--- src/rtl/div_ctrl_if.sv ---
// Request/result and divider-core signals shared by div_ctrl and its environment.
// The master modport is the execute stage plus the divu core; the slave modport is div_ctrl.
interface div_ctrl_if;
    logic        start;
    logic        is_signed;
    logic [31:0] op_a;
    logic [31:0] op_b;
    logic        busy;
    logic        done;
    logic        div_zero;
    logic [31:0] hi;
    logic [31:0] lo;
    logic [31:0] core_a;
    logic [31:0] core_b;
    logic [31:0] core_realb;
    logic        core_rst;
    logic [31:0] core_q;
    logic [31:0] core_r;
    logic        core_done;

    modport master (
        output start, is_signed, op_a, op_b, core_q, core_r, core_done,
        input  busy, done, div_zero, hi, lo, core_a, core_b, core_realb, core_rst
    );

    modport slave (
        input  start, is_signed, op_a, op_b, core_q, core_r, core_done,
        output busy, done, div_zero, hi, lo, core_a, core_b, core_realb, core_rst
    );
endinterface

--- src/rtl/div_ctrl.sv ---
// Sequencer in front of the iterative unsigned divider core: sign handling,
// divisor normalisation, core launch, sign correction and HI/LO write-back.
module div_ctrl (
    input  logic       clk,
    input  logic       rst,
    div_ctrl_if.slave  bus
);
    typedef enum logic [1:0] {IDLE = 2'd0, NORM = 2'd1, WAIT = 2'd2} state_t;

    state_t      r_state;
    state_t      w_next;
    logic        r_sa;
    logic        r_sb;
    logic [31:0] r_absa;
    logic [31:0] r_absb;
    logic [31:0] r_normb;
    logic [31:0] r_hi;
    logic [31:0] r_lo;
    logic        r_dz;
    logic        r_done;

    logic        w_sa;
    logic        w_sb;
    logic [31:0] w_absa;
    logic [31:0] w_absb;
    logic [31:0] w_normb_sh;
    logic        w_can_shift;
    logic        w_zero;
    logic        w_load;

    function automatic logic [31:0] cond_neg(input logic neg, input logic [31:0] v);
        return neg ? (~v + 32'd1) : v;
    endfunction

    assign w_sa        = bus.is_signed & bus.op_a[31];
    assign w_sb        = bus.is_signed & bus.op_b[31];
    assign w_absa      = cond_neg(w_sa, bus.op_a);
    assign w_absb      = cond_neg(w_sb, bus.op_b);
    assign w_zero      = (bus.op_b == 32'd0);
    assign w_normb_sh  = {r_normb[30:0], 1'b0};
    // Stop before the top bit would be lost or the divisor would exceed the dividend.
    assign w_can_shift = ~r_normb[31] & (w_normb_sh <= r_absa);

    always_comb begin
        w_next = r_state;
        w_load = 1'b0;
        case (r_state)
            IDLE: begin
                if (bus.start) begin
                    w_load = 1'b1;
                    if (!w_zero) w_next = NORM;
                end
            end
            NORM:    if (!w_can_shift) w_next = WAIT;
            WAIT:    if (bus.core_done) w_next = IDLE;
            default: w_next = IDLE;
        endcase
    end

    always_ff @(posedge clk or posedge rst) begin
        if (rst) r_state <= IDLE;
        else     r_state <= w_next;
    end

    always_ff @(posedge clk or posedge rst) begin
        if (rst) begin
            r_sa    <= 1'b0;
            r_sb    <= 1'b0;
            r_absa  <= 32'd0;
            r_absb  <= 32'd0;
            r_normb <= 32'd0;
            r_hi    <= 32'd0;
            r_lo    <= 32'd0;
            r_dz    <= 1'b0;
            r_done  <= 1'b0;
        end else begin
            r_done <= 1'b0;
            if (w_load) begin
                r_sa    <= w_sa;
                r_sb    <= w_sb;
                r_absa  <= w_absa;
                r_absb  <= w_absb;
                r_normb <= w_absb;
                if (w_zero) begin
                    r_hi   <= bus.op_a;
                    r_lo   <= 32'hFFFF_FFFF;
                    r_dz   <= 1'b1;
                    r_done <= 1'b1;
                end
            end
            if (r_state == NORM && w_can_shift) r_normb <= w_normb_sh;
            // Quotient sign is the XOR of operand signs; remainder follows the dividend.
            if (r_state == WAIT && bus.core_done) begin
                r_lo   <= cond_neg(r_sa ^ r_sb, bus.core_q);
                r_hi   <= cond_neg(r_sa, bus.core_r);
                r_dz   <= 1'b0;
                r_done <= 1'b1;
            end
        end
    end

    assign bus.busy       = (r_state != IDLE);
    assign bus.core_rst   = (r_state != WAIT);
    assign bus.core_a     = r_absa;
    assign bus.core_b     = r_normb;
    assign bus.core_realb = r_absb;
    assign bus.done       = r_done;
    assign bus.div_zero   = r_dz;
    assign bus.hi         = r_hi;
    assign bus.lo         = r_lo;
endmodule
--- src/flat_wrapper.sv ---
// flat-port wrapper written by rule: the top's interface ports become plain ports
module div_ctrl_flat 
  (clk, rst, bus_start, bus_is_signed, bus_op_a, bus_op_b, bus_core_q, bus_core_r, bus_core_done, bus_busy, bus_done, bus_div_zero, bus_hi, bus_lo, bus_core_a, bus_core_b, bus_core_realb, bus_core_rst);
  div_ctrl_if bus_i ();
  input  logic clk;
  input  logic rst;
  input wire logic [$bits(bus_i.start)-1:0] bus_start;
  input wire logic [$bits(bus_i.is_signed)-1:0] bus_is_signed;
  input wire logic [$bits(bus_i.op_a)-1:0] bus_op_a;
  input wire logic [$bits(bus_i.op_b)-1:0] bus_op_b;
  input wire logic [$bits(bus_i.core_q)-1:0] bus_core_q;
  input wire logic [$bits(bus_i.core_r)-1:0] bus_core_r;
  input wire logic [$bits(bus_i.core_done)-1:0] bus_core_done;
  output wire logic [$bits(bus_i.busy)-1:0] bus_busy;
  output wire logic [$bits(bus_i.done)-1:0] bus_done;
  output wire logic [$bits(bus_i.div_zero)-1:0] bus_div_zero;
  output wire logic [$bits(bus_i.hi)-1:0] bus_hi;
  output wire logic [$bits(bus_i.lo)-1:0] bus_lo;
  output wire logic [$bits(bus_i.core_a)-1:0] bus_core_a;
  output wire logic [$bits(bus_i.core_b)-1:0] bus_core_b;
  output wire logic [$bits(bus_i.core_realb)-1:0] bus_core_realb;
  output wire logic [$bits(bus_i.core_rst)-1:0] bus_core_rst;
  assign bus_i.start = bus_start;
  assign bus_i.is_signed = bus_is_signed;
  assign bus_i.op_a = bus_op_a;
  assign bus_i.op_b = bus_op_b;
  assign bus_i.core_q = bus_core_q;
  assign bus_i.core_r = bus_core_r;
  assign bus_i.core_done = bus_core_done;
  assign bus_busy = bus_i.busy;
  assign bus_done = bus_i.done;
  assign bus_div_zero = bus_i.div_zero;
  assign bus_hi = bus_i.hi;
  assign bus_lo = bus_i.lo;
  assign bus_core_a = bus_i.core_a;
  assign bus_core_b = bus_i.core_b;
  assign bus_core_realb = bus_i.core_realb;
  assign bus_core_rst = bus_i.core_rst;
  div_ctrl u_core (.clk(clk), .rst(rst), .bus(bus_i));
endmodule
--- config.mk ---
export PLATFORM = ihp-sg13g2
export DESIGN_NAME = div_ctrl_flat
export DESIGN_NICKNAME = d
export VERILOG_FILES = /design/src/rtl/div_ctrl_if.sv /design/src/rtl/div_ctrl.sv /design/src/flat_wrapper.sv
export SDC_FILE = /design/constraint.sdc
export NUM_CORES = 1
export LEC_CHECK = 0
export ABC_AREA = 1
export BUFFER_PORTS_ARGS = -buffer_cell sg13g2_buf_4
export CORE_MARGIN = 22
export CORE_UTILIZATION = 59
export DETAILED_ROUTE_END_ITERATION = 7
export PLACE_DENSITY = 0.9
export SETUP_SLACK_MARGIN = 0.4
export SLEW_MARGIN = 10
export SYNTH_ARGS = -nofsm -noshare
export SYNTH_HDL_FRONTEND = slang
export SYNTH_SLANG_ARGS = --single-unit
--- constraint.sdc ---
create_clock -name clk -period 6.9 [get_ports clk]
set_input_delay 0.69 -clock clk [delete_from_list [all_inputs] [get_ports clk]]
set_output_delay 0.69 -clock clk [all_outputs]
set_load 0.05 [all_outputs]
==> impl_metrics.yaml, run 1 <==
status:
  status: "complete, but fails checks"
  violations: "max-fanout violations"
flow_run:
  drv_cap: 0
clocking:
  cts_tree: "built"
  numCtsBuffers: 49
  cts.sink_count: 166
  cts_root_buf: "buf_8"
  clock_path_buffers: 3
  ctsResizeCount: 0
  cts_setup_buffers: 0
  clock_latency_ns: 0.38
  cts_htree_levels: 5
  path_clk_slew_ns: 0.03
  holdBufCountCts: 0
timing:
  max-slew-margin-rel_pct: 82.2
  finalCriticalPeriod_ns: 3.17
  rsz0062_at_grt: "no"
  finalHoldViolations: 0
  holdWs_ns: 0.290
  fmax_mhz: 316
  finalClockSkew_ns: 0.0108
  drv_fanout: 1
  period_share_pct: 45.9
  tightest_slew_ns: 0.446
  final.setup.tns_ns: 0
  drv_slew: 0
  setup_violations: 0
worst_hold_path:
  hold_class: "reg2reg"
layout:
  area_growth_syn_to_layout_pct: 32.8
  layout_common_cells: "buf_4 (296), inv_1 (223), nor2_1 (181)"
  drive_gt1_share_pct: 22.1
  mostFrequentLayoutCell: "buf_4"
  antenna_cells: 0
  finalNonFillerCells: 1760
  layout.nets: 1889
global_route:
  grt.total_usage_pct: 14.0
  grtUsagemetal2_pct: 35.4
  gr-usage-metal4_pct: 1.51
  grt_overflow: 0
  grt_max_degree: 17
  grt_first_pass_wirelength_mm: 77.0
  top_usage_layer: "Metal2"
  antenna_found_initial: 0
  grt_pass1_vias: 10800
  grt_use_metal3_pct: 20.8
yosys:
  yosysSeqAreaShare_pct: 44.4
  ys_seq_elements: 166
  synth_area_leaders: "dfrbpq_1 (44%), o21ai_1 (8.0%), nor2_1 (7.2%), inv_1 (6.5%), nand2_1 (6.2%)"
  synthCells: 1366
  syn_nets: 1499
  synth_top_area_share_pct: 44.4
  synth_area_um2: 18300
  synth.distinct_cells: 30
  synth_area_per_cell_um2: 13.4
  yosys.area.top_type: "dfrbpq_1"
  ys_warn_count: 1
setup_path:
  slowest_delay_ns: 0.29
  start_kind: "input port"
  cp_cell_sequence: "buf_4 -> nor2_2 -> nand4_1 -> nor3_2 -> nand2_2 -> nor2_2 -> nand2_2 -> nor3_2 -> nand3_1 -> nor3_2 -> nand3_1 -> nor3_2 -> nand3_1 -> nand2_2 -> buf_1 -> buf_1 -> nor2_1 -> nor3_1"
  path_delay_family: "simple AND/OR/NAND/NOR gates"
  cp_max_fo: 8
  critPathSlowestCell: "nand3_1"
  cp_common_cell: "nor3_2"
  cp_data_arrival_time_ns: 3.40
  crit_type: "in2reg"
  endpoint_kind: "flip-flop"
  required_ns: 7.13
  critPathBufInv: 3
route:
  wire_per_inst_um: 29.1
  vias_per_cell: 6.29
  ant_nets: 0
  firstDrtPassIters: 5
  drcViolationCount: 0
  num_vias: 11100
  routed_wl_mm: 51.2
  drt_iter0_markers: 786
power_and_ir_drop:
  power_density_nw_per_um2: 233
  vdd_ir_drop_max_uv: 3500
  p_leak_uw: 0.601
placed_design:
  dp.cells: 1705
  io_buffer_count: 296
  place.gp.congestion: 0.566
  hpwl_mm: 41.7
die:
  ioPinCount: 297
  die_h_um: 220
  std_cell_rows: 46
  die_area_um2: 48500
  tap_cells: 0
  core_area_um2: 30500
  die_w_um: 220
  start_util_pct: 59.9
==> flip-flops by register name (all words and copies together) (netlist names), 2 cells and up <==
register               flops
u_core.bus.core_a         32
u_core.bus.core_b         32
u_core.bus.core_realb     32
u_core.bus.hi             32
u_core.bus.lo             32
u_core.r_state             2
==> Yosys cell counts, drive strengths merged <==
cell type / n
nor4: 5
xor2: 8
inv: 220
nand4: 14
dfrbpq: 166
and3: 4
nand2: 161
nor3: 78
xnor2: 33
a221oi: 3
a21o: 9
nor2: 186
a22oi: 34
buf: 57
nand3: 63
o21ai: 161
nand2b: 17
nor2b: 10
nand3b: 9
a21oi: 118
and2: 10
==> worst reg2reg max path, delay by kind of cell, from the launching register on <==
| kind | cells | stage delay [ns] |
|---|---|---|
| AND/OR/NAND/NOR | 13 | 1.23 |
| flip-flops | 1 | 0.23 |
| AO/OA/AOI/OAI | 3 | 0.32 |
| buffers and inverters | 6 | 0.85 |
==> path summary, 6_finish.rpt <==
kind / from / depth (start not counted) / endpoint / slack, ns
worst max-delay path: bus_op_b[0] / 18 / u_core.bus.hi[17] / 3.73
worst min-delay path: u_core.bus.lo[25] / 2 / u_core.bus.lo[25] / 0.29
worst max register to register: u_core.bus.core_a[10] / 22 / u_core.bus.core_b[5] / 4.14
worst min register to register: u_core.bus.lo[25] / 2 / u_core.bus.lo[25] / 0.29
max in group asynchronous: rst / 7 / u_core.bus.core_a[25] / 4.95
min in group asynchronous: rst / 2 / u_core.bus.core_realb[2] / 0.66
==> final cells by class <==
type,count,area (um^2)
flip-flops and latches,166,8130
repair buffers,396,5020
fillers,1228,6220
clock buffers,49,1500
inverters,220,1210
clock inverters,6,32.7
multi-input cells,923,8420
==> kinds of logic after synthesis <==
logic type,Yosys count,share of synthesized area [%]
AND/OR/NAND/NOR,557,26.0
buffers and inverters,277,9.60
flip-flops,166,44.4
XOR/XNOR,41,3.25
AO/OA/AOI/OAI,325,16.7
==> per-layer routing <==
layer	vias to the layer above	wire length, um
Metal5	-	51
Metal4	8	3850
Metal3	532	22000
Metal2	5136	25300
Metal1	5390	-
==> metrics by stage <==
step	setup slack, ns	total power, uW	utilization (%)	area, um^2
detailed placement	3.46	4620	74.6	22800
global placement	3.71	4540	74.6	22800
global route	3.49	5910	79.6	24300
finish	3.73	5660	79.6	24300
floorplan	3.18	3670	-	18300
CTS	3.82	5650	79.6	24300
==> power breakdown <==
| part | total, uW | switching [uW] | internal [uW] |
|---|---|---|---|
| registers | 2190 | 256 | 1940 |
| logic | 2450 | 1600 | 847 |
| clock network | 1010 | 323 | 690 |
| total | 5660 | 2180 | 3470 |
Note: power is estimated with default switching activity, not from simulation.
==> run 2, diff against run 1 <==
--- a/config.mk
+++ b/config.mk
@@ -5,12 +5,12 @@
 export SDC_FILE = /design/constraint.sdc
 export NUM_CORES = 1
 export LEC_CHECK = 0
-export ABC_AREA = 1
+export ABC_AREA = 0
 export BUFFER_PORTS_ARGS = -buffer_cell sg13g2_buf_4
 export CORE_MARGIN = 22
-export CORE_UTILIZATION = 59
+export CORE_UTILIZATION = 54
 export DETAILED_ROUTE_END_ITERATION = 7
-export PLACE_DENSITY = 0.9
+export PLACE_DENSITY = 0.83
 export SETUP_SLACK_MARGIN = 0.4
 export SLEW_MARGIN = 10
 export SYNTH_ARGS = -nofsm -noshare
==> constraint.sdc (replaced) <==
create_clock -name clk -period 3.1 [get_ports clk]
set_input_delay 0.31 -clock clk [delete_from_list [all_inputs] [get_ports clk]]
set_output_delay 0.31 -clock clk [all_outputs]
set_load 0.05 [all_outputs]
==> run 2 against run 1 <==
  * The flow still finishes with violations (max-fanout violations)
  * Sequential share of layout area grew 0.58 points
  * Critical path depth is 8 lower
  * Via count shrank 14%
  * Final cell count shrank 12%
  * Non-clock buffer count decreased by 3
  * Combinational power increased by 120%
  * Area after synthesis is 2.0% lower
  * Critical endpoint is now u_core.bus.core_b[21]
  * Largest cell class unchanged
==> impl_metrics.yaml, run 2 <==
power_and_ir_drop:
  vdd_ir_drop_max_uv: 6730
  switching_share_pct: 37.2
  p_leak_uw: 0.769
  combPwrFrac_pct: 43.4
  p_int_uw: 7890
  clock_power_share_pct: 17.8
  switchingPower_uw: 4660
  seqPwrFrac_pct: 38.8
  power_density_nw_per_um2: 525
layout:
  regArea_um2: 8130
  finalNonFillerCells: 1556
  drive_gt1_share_pct: 22.9
  mostFrequentLayoutCell: "buf_4"
  fill_cells: 1492
  multiInputGateArea_um2: 8710
  layout.nets: 1685
  antenna_cells: 0
  area_growth_syn_to_layout_pct: 33.3
  final_core_util_pct: 72.4
  layout_common_cells: "buf_4 (296), dfrbpq_1 (166), o21ai_1 (135)"
placed_design:
  dp_slack_ns: 0.684
  hpwl_mm: 40.1
  place.gp.congestion: 0.633
  dp.cells: 1501
  io_buffer_count: 296
status:
  status: "complete, but fails checks"
  violations: "max-fanout violations"
setup_path:
  path_delay_family: "simple AND/OR/NAND/NOR gates"
  required_ns: 3.34
  cp_max_fo: 8
  cp_cell_sequence: "nor2b_1 -> a221oi_1 -> nand4_1 -> nor3_1 -> a221oi_1 -> o21ai_1 -> and2_1 -> buf_1 -> buf_1 -> o21ai_1"
  reg2reg_depth: 10
  critPathBufInv: 2
  reg2reg_from: "u_core.bus.core_b[10]"
  reg2reg_slack_ns: 0.91
  crit_type: "reg2reg"
  worstReg2RegEnd: "u_core.bus.core_b[21]"
  start_kind: "flip-flop"
  cp_data_arrival_time_ns: 2.43
  critPathSlowestCell: "o21ai_1"
  endpoint_kind: "flip-flop"
  slowest_delay_ns: 0.28
yosys:
  synth.distinct_cells: 35
  ys_seq_elements: 166
  synth_top_area_share_pct: 45.3
  yosys-top-cells-count: "dfrbpq_1 (166), o21ai_1 (135), nor2_1 (116)"
  yosysSeqAreaShare_pct: 45.3
  yosysMostFrequentCell: "dfrbpq_1"
  ys.flop_type: "dfrbpq_1"
  synth_area_leaders: "dfrbpq_1 (45%), o21ai_1 (6.8%), xor2_1 (6.0%), nor2_1 (4.7%), xnor2_1 (4.4%)"
  syn_nets: 1312
  ys_warn_count: 1
  synth_area_um2: 17900
  yosys.area.top_type: "dfrbpq_1"
  synth_area_per_cell_um2: 15.2
  synthCells: 1179
die:
  tap_cells: 0
  core_area_um2: 33000
  ioPinCount: 297
  die_area_um2: 51200
  die_h_um: 226
  start_util_pct: 54.4
  die_w_um: 226
  std_cell_rows: 48
clocking:
  numCtsBuffers: 49
  cts_tree: "built"
  cts.sink_count: 166
  cts_setup_buffers: 0
  clock_path_buffers: 3
  cts_htree_levels: 5
  path_clk_slew_ns: 0.03
  clock_latency_ns: 0.37
  cts_root_buf: "buf_8"
  holdBufCountCts: 0
  ctsResizeCount: 0
route:
  metal3_length_mm: 22.4
  wl_metal4_mm: 1.67
  wl_metal2_mm: 24.1
  ant_nets: 0
  vias_per_cell: 6.14
  drcViolationCount: 0
  drt_iter0_markers: 609
  routed_wl_mm: 48.1
  firstDrtPassIters: 5
  num_vias: 9561
  wire_per_inst_um: 30.9
timing:
  finalCriticalPeriod_ns: 2.19
  drv_slew: 0
  final.setup.tns_ns: 0
  setup_ws_ns: 0.910
  period_share_pct: 70.6
  fmax_mhz: 457
  tightest_slew_ns: 0.418
  setup_violations: 0
  drv_fanout: 1
  holdWs_ns: 0.138
  rsz0062_at_grt: "no"
  finalHoldViolations: 0
  max-slew-margin-rel_pct: 83.3
  finalClockSkew_ns: 0.00833
worst_hold_path:
  hold_class: "in2reg"
  hold_end: "u_core.bus.hi[5]"
  hold_depth: 3
  hp-start: "bus_op_a[5]"
global_route:
  grt_overflow: 0
  grt_pass1_vias: 9700
  grt.total_usage_pct: 12.3
  antenna_found_initial: 0
  grt_first_pass_wirelength_mm: 71.8
  grt_max_degree: 17
flow_run:
  drv_cap: 0
## run 2: worst max path at each step
| stage | cells after the start | to | startpoint |
|---|---|---|---|
| 6_report | 10 | u_core.bus.core_b[21] | u_core.bus.core_b[10] |
| 5_1_grt | 10 | u_core.bus.core_b[21] | u_core.bus.core_b[8] |
| 4_1_cts | 10 | u_core.bus.core_b[21] | u_core.bus.core_b[10] |
| 3_5_place_dp | 10 | u_core.bus.lo[6] | bus_op_b[0] |
| 3_3_place_gp | 10 | u_core.bus.lo[0] | bus_op_b[0] |
| 2_1_floorplan | 1 | u_core.bus.core_a[0] | rst |
## run 2: cells by family (layout without fill, tap and decap cells)
kind of cell	after synthesis	count (layout)	synth area share (%)
buffers and inverters	167	544	6.12
AO/OA/AOI/OAI	285	285	15.5
XOR/XNOR	129	129	10.4
multiplexers	28	28	2.84
AND/OR/NAND/NOR	404	404	19.8
flip-flops	166	166	45.3
## run 2: worst register-to-register path, delay by kind of cell (launching register included)
family	cells	stage delay, ns
and+or+nand+nor	4	0.70
DFF	1	0.27
buffers and inverters	2	0.45
AOI/OAI and AO/OA	4	0.65
## run 2: area by class of cell
| cell class | instances | area share [%] |
|---|---|---|
| sequential | 166 | 34.0 |
| inverter | 96 | 2.20 |
| clock inverter | 6 | 0.137 |
| clock buffer | 49 | 6.29 |
| timing repair buffer | 393 | 20.9 |
| multi-input combinational | 846 | 36.4 |
## run 2: per-stage QoR
step / power (uW) / area (um^2)
2_1_floorplan: 8180 / 17900
3_3_place_gp: 10200 / 22400
3_5_place_dp: 10300 / 22400
4_1_cts: 12600 / 23900
5_1_grt: 13100 / 23900
6_report: 12600 / 23900
## run 2: power by group through the flow
stage | logic (uW) | clock network [uW] | registers [uW]
final | 5450 | 2240 | 4870
after global routing | 5810 | 2340 | 4970
after CTS | 5450 | 2240 | 4880
after detailed placement | 5410 | 0 | 4880
after global placement | 5300 | 0 | 4850
after floorplan | 1930 | 0 | 6250
## run 2: layer usage
layer,GRT usage (%),share of wire (%),vias to the layer above
Metal1,-,-,4847
Metal2,30.1,50,4408
Metal3,20.1,47,306
Metal4,0.242,3.5,0
Metal5,0,0,-
==> run 3, diff against run 2 <==
==> constraint.sdc (replaced) <==
create_clock -name clk -period 2.2 [get_ports clk]
set_input_delay 0.22 -clock clk [delete_from_list [all_inputs] [get_ports clk]]
set_output_delay 0.22 -clock clk [all_outputs]
set_load 0.05 [all_outputs]
==> run 3 against run 2 <==
  * The run still ends with max-fanout violations unresolved
  * Clock skew up 0.0015 ns
  * Register-to-register slack worse by 0.46 ns
  * Sequential power up 41%
  * Global-route usage increased by 0.12 points
  * Non-clock buffer count is 19 higher
  * Clock-buffer cell count stayed put
  * First-iteration DRC count is 0.16% higher
  * Worst setup slack got worse by 0.46 ns
  * Flip-flop and latch count did not move
  * Die area unchanged
  * Critical path type unchanged
  * Highest routed layer unchanged
==> impl_metrics.yaml, run 3 (synthesized netlist as in run 2, its figures left out) <==
status:
  status: "complete, but fails checks"
  violations: "max-fanout violations"
setup_path:
  critPathBufInv: 3
  cp_max_fo: 5
  slowest_delay_ns: 0.23
  reg2reg_slack_ns: 0.45
  endpoint_kind: "flip-flop"
  reg2reg_depth: 11
  cp.depth: 11
  cp_cell_sequence: "or2_1 -> a221oi_1 -> buf_1 -> o21ai_1 -> o21ai_1 -> a221oi_1 -> o21ai_1 -> and2_2 -> buf_1 -> buf_1 -> mux2_1"
  required_ns: 2.45
  cp_data_arrival_time_ns: 2.01
  crit_start: "u_core.bus.core_a[28]"
  critPathSlowestCell: "a221oi_1"
  crit_type: "reg2reg"
  worstReg2RegEnd: "u_core.bus.core_b[18]"
  start_kind: "flip-flop"
  path_delay_family: "compound AO/OA/AOI/OAI gates"
  setup.worst_path.end: "u_core.bus.core_b[18]"
  reg2reg_from: "u_core.bus.core_a[28]"
global_route:
  grt_first_pass_wirelength_mm: 71.9
  grt.total_usage_pct: 12.5
  grt_pass1_vias: 9761
  grt_max_degree: 17
  antenna_found_initial: 0
  grt_overflow: 0
route:
  firstDrtPassIters: 4
  num_vias: 9744
  vias_per_cell: 6.19
  routed_wl_mm: 48.8
  drcViolationCount: 0
  ant_nets: 0
  wire_per_inst_um: 31.0
  drt_iter0_markers: 610
timing:
  fmax_mhz: 570
  finalClockSkew_ns: 0.00984
  period_share_pct: 79.7
  tightest_slew_ns: 0.402
  setup_violations: 0
  finalHoldViolations: 0
  holdWs_ns: 0.0513
  drv_fanout: 1
  drv_slew: 0
  rsz0062_at_grt: "yes"
  max-slew-margin-rel_pct: 84.0
  finalCriticalPeriod_ns: 1.75
  final.setup.tns_ns: 0
power_and_ir_drop:
  p_leak_uw: 0.757
  power_density_nw_per_um2: 739
  vdd_ir_drop_max_uv: 7270
worst_hold_path:
  hp-start: "bus_op_a[31]"
  hold_class: "in2reg"
die:
  start_util_pct: 54.4
  core_area_um2: 33000
  die_w_um: 226
  std_cell_rows: 48
  die_h_um: 226
  die_area_um2: 51200
  tap_cells: 0
  ioPinCount: 297
layout:
  regArea_um2: 8130
  mostFrequentLayoutCell: "buf_4"
  fill_cells: 1489
  multiInputGateArea_um2: 8750
  layout.nets: 1704
  antenna_cells: 0
  layout_common_cells: "buf_4 (300), dfrbpq_1 (165), o21ai_1 (135)"
  area_growth_syn_to_layout_pct: 34.5
  drive_gt1_share_pct: 23.9
clocking:
  cts_htree_levels: 5
  cts_tree: "built"
  cts_root_buf: "buf_8"
  numCtsBuffers: 49
  path_clk_slew_ns: 0.03
  cts.sink_count: 166
  holdBufCountCts: 0
  clock_latency_ns: 0.38
  clock_path_buffers: 3
placed_design:
  hpwl_mm: 40.1
  place.gp.congestion: 0.640
  io_buffer_count: 296
flow_run:
  drv_cap: 0
## run 3: changes by cell type in the layout (fill, tap and decap cells not counted), sizes merged
cell / delta
buf: +19
## run 3: per-layer routing
metal   routed length (um)  up-vias  GRT usage, %  part of all wire [%]
Metal4                1880        0         0.104                   3.9
Metal1                   -     4899             -                     -
Metal2               23900     4527          30.1                    49
Metal5                   0        -             0                     0
Metal3               23000      318          20.7                    47
## run 3: area by class of cell
| type | instances | share of cell area (%) |
|---|---|---|
| flip-flops and latches | 166 | 33.7 |
| repair buffers | 412 | 21.5 |
| clock inverters | 6 | 0.135 |
| multi-input cells | 846 | 36.3 |
| clock buffers | 49 | 6.23 |
| inverters | 96 | 2.19 |
## run 3: repair_timing
action,4_1_cts,5_1_grt
hold endpoints to repair,0,0
resized for setup,2,15
pin swaps,0,7
endpoints found under the setup margin,19,87
setup buffers,0,9
## run 3: power breakdown
part / internal [uW] / switching, uW
clock: 2160 / 1040
combinational: 3000 / 4770
sequential: 6020 / 847
total: 11200 / 6660
## run 3: worst min path at each step
stage                           endpoint  slack [ns]  depth (start not counted)
2_1_floorplan                u_core.r_sb        0.29                          2
3_3_place_gp   u_core.bus.core_realb[19]        0.28                          2
3_5_place_dp    u_core.bus.core_realb[4]        0.28                          2
4_1_cts                u_core.bus.hi[14]        0.02                          3
5_1_grt                 u_core.bus.lo[5]        0.03                          3
6_report           u_core.bus.core_a[31]        0.05                          3
## run 3: stage by stage
step	instances	area [um^2]	total power (uW)	utilization [%]	setup WS [ns]
6_report	1575	24100	17800	73.1	0.447
5_1_grt	1575	24100	18600	73.1	0.343
4_1_cts	1566	24000	17800	72.7	0.407
3_5_place_dp	1511	22500	14500	68.1	0.145
3_3_place_gp	1511	22500	14300	68.1	0.242
2_1_floorplan	1179	17900	11500	-	0.459
## run 3: worst register-to-register path, stage delays in order (launching register included)
cell	delay (ns)
dfrbpq_1	0.21
or2_1	0.12
a221oi_1	0.23
buf_1	0.13
o21ai_1	0.05
o21ai_1	0.12
a221oi_1	0.15
o21ai_1	0.08
and2_2	0.17
buf_1	0.10
buf_1	0.10
mux2_1	0.17
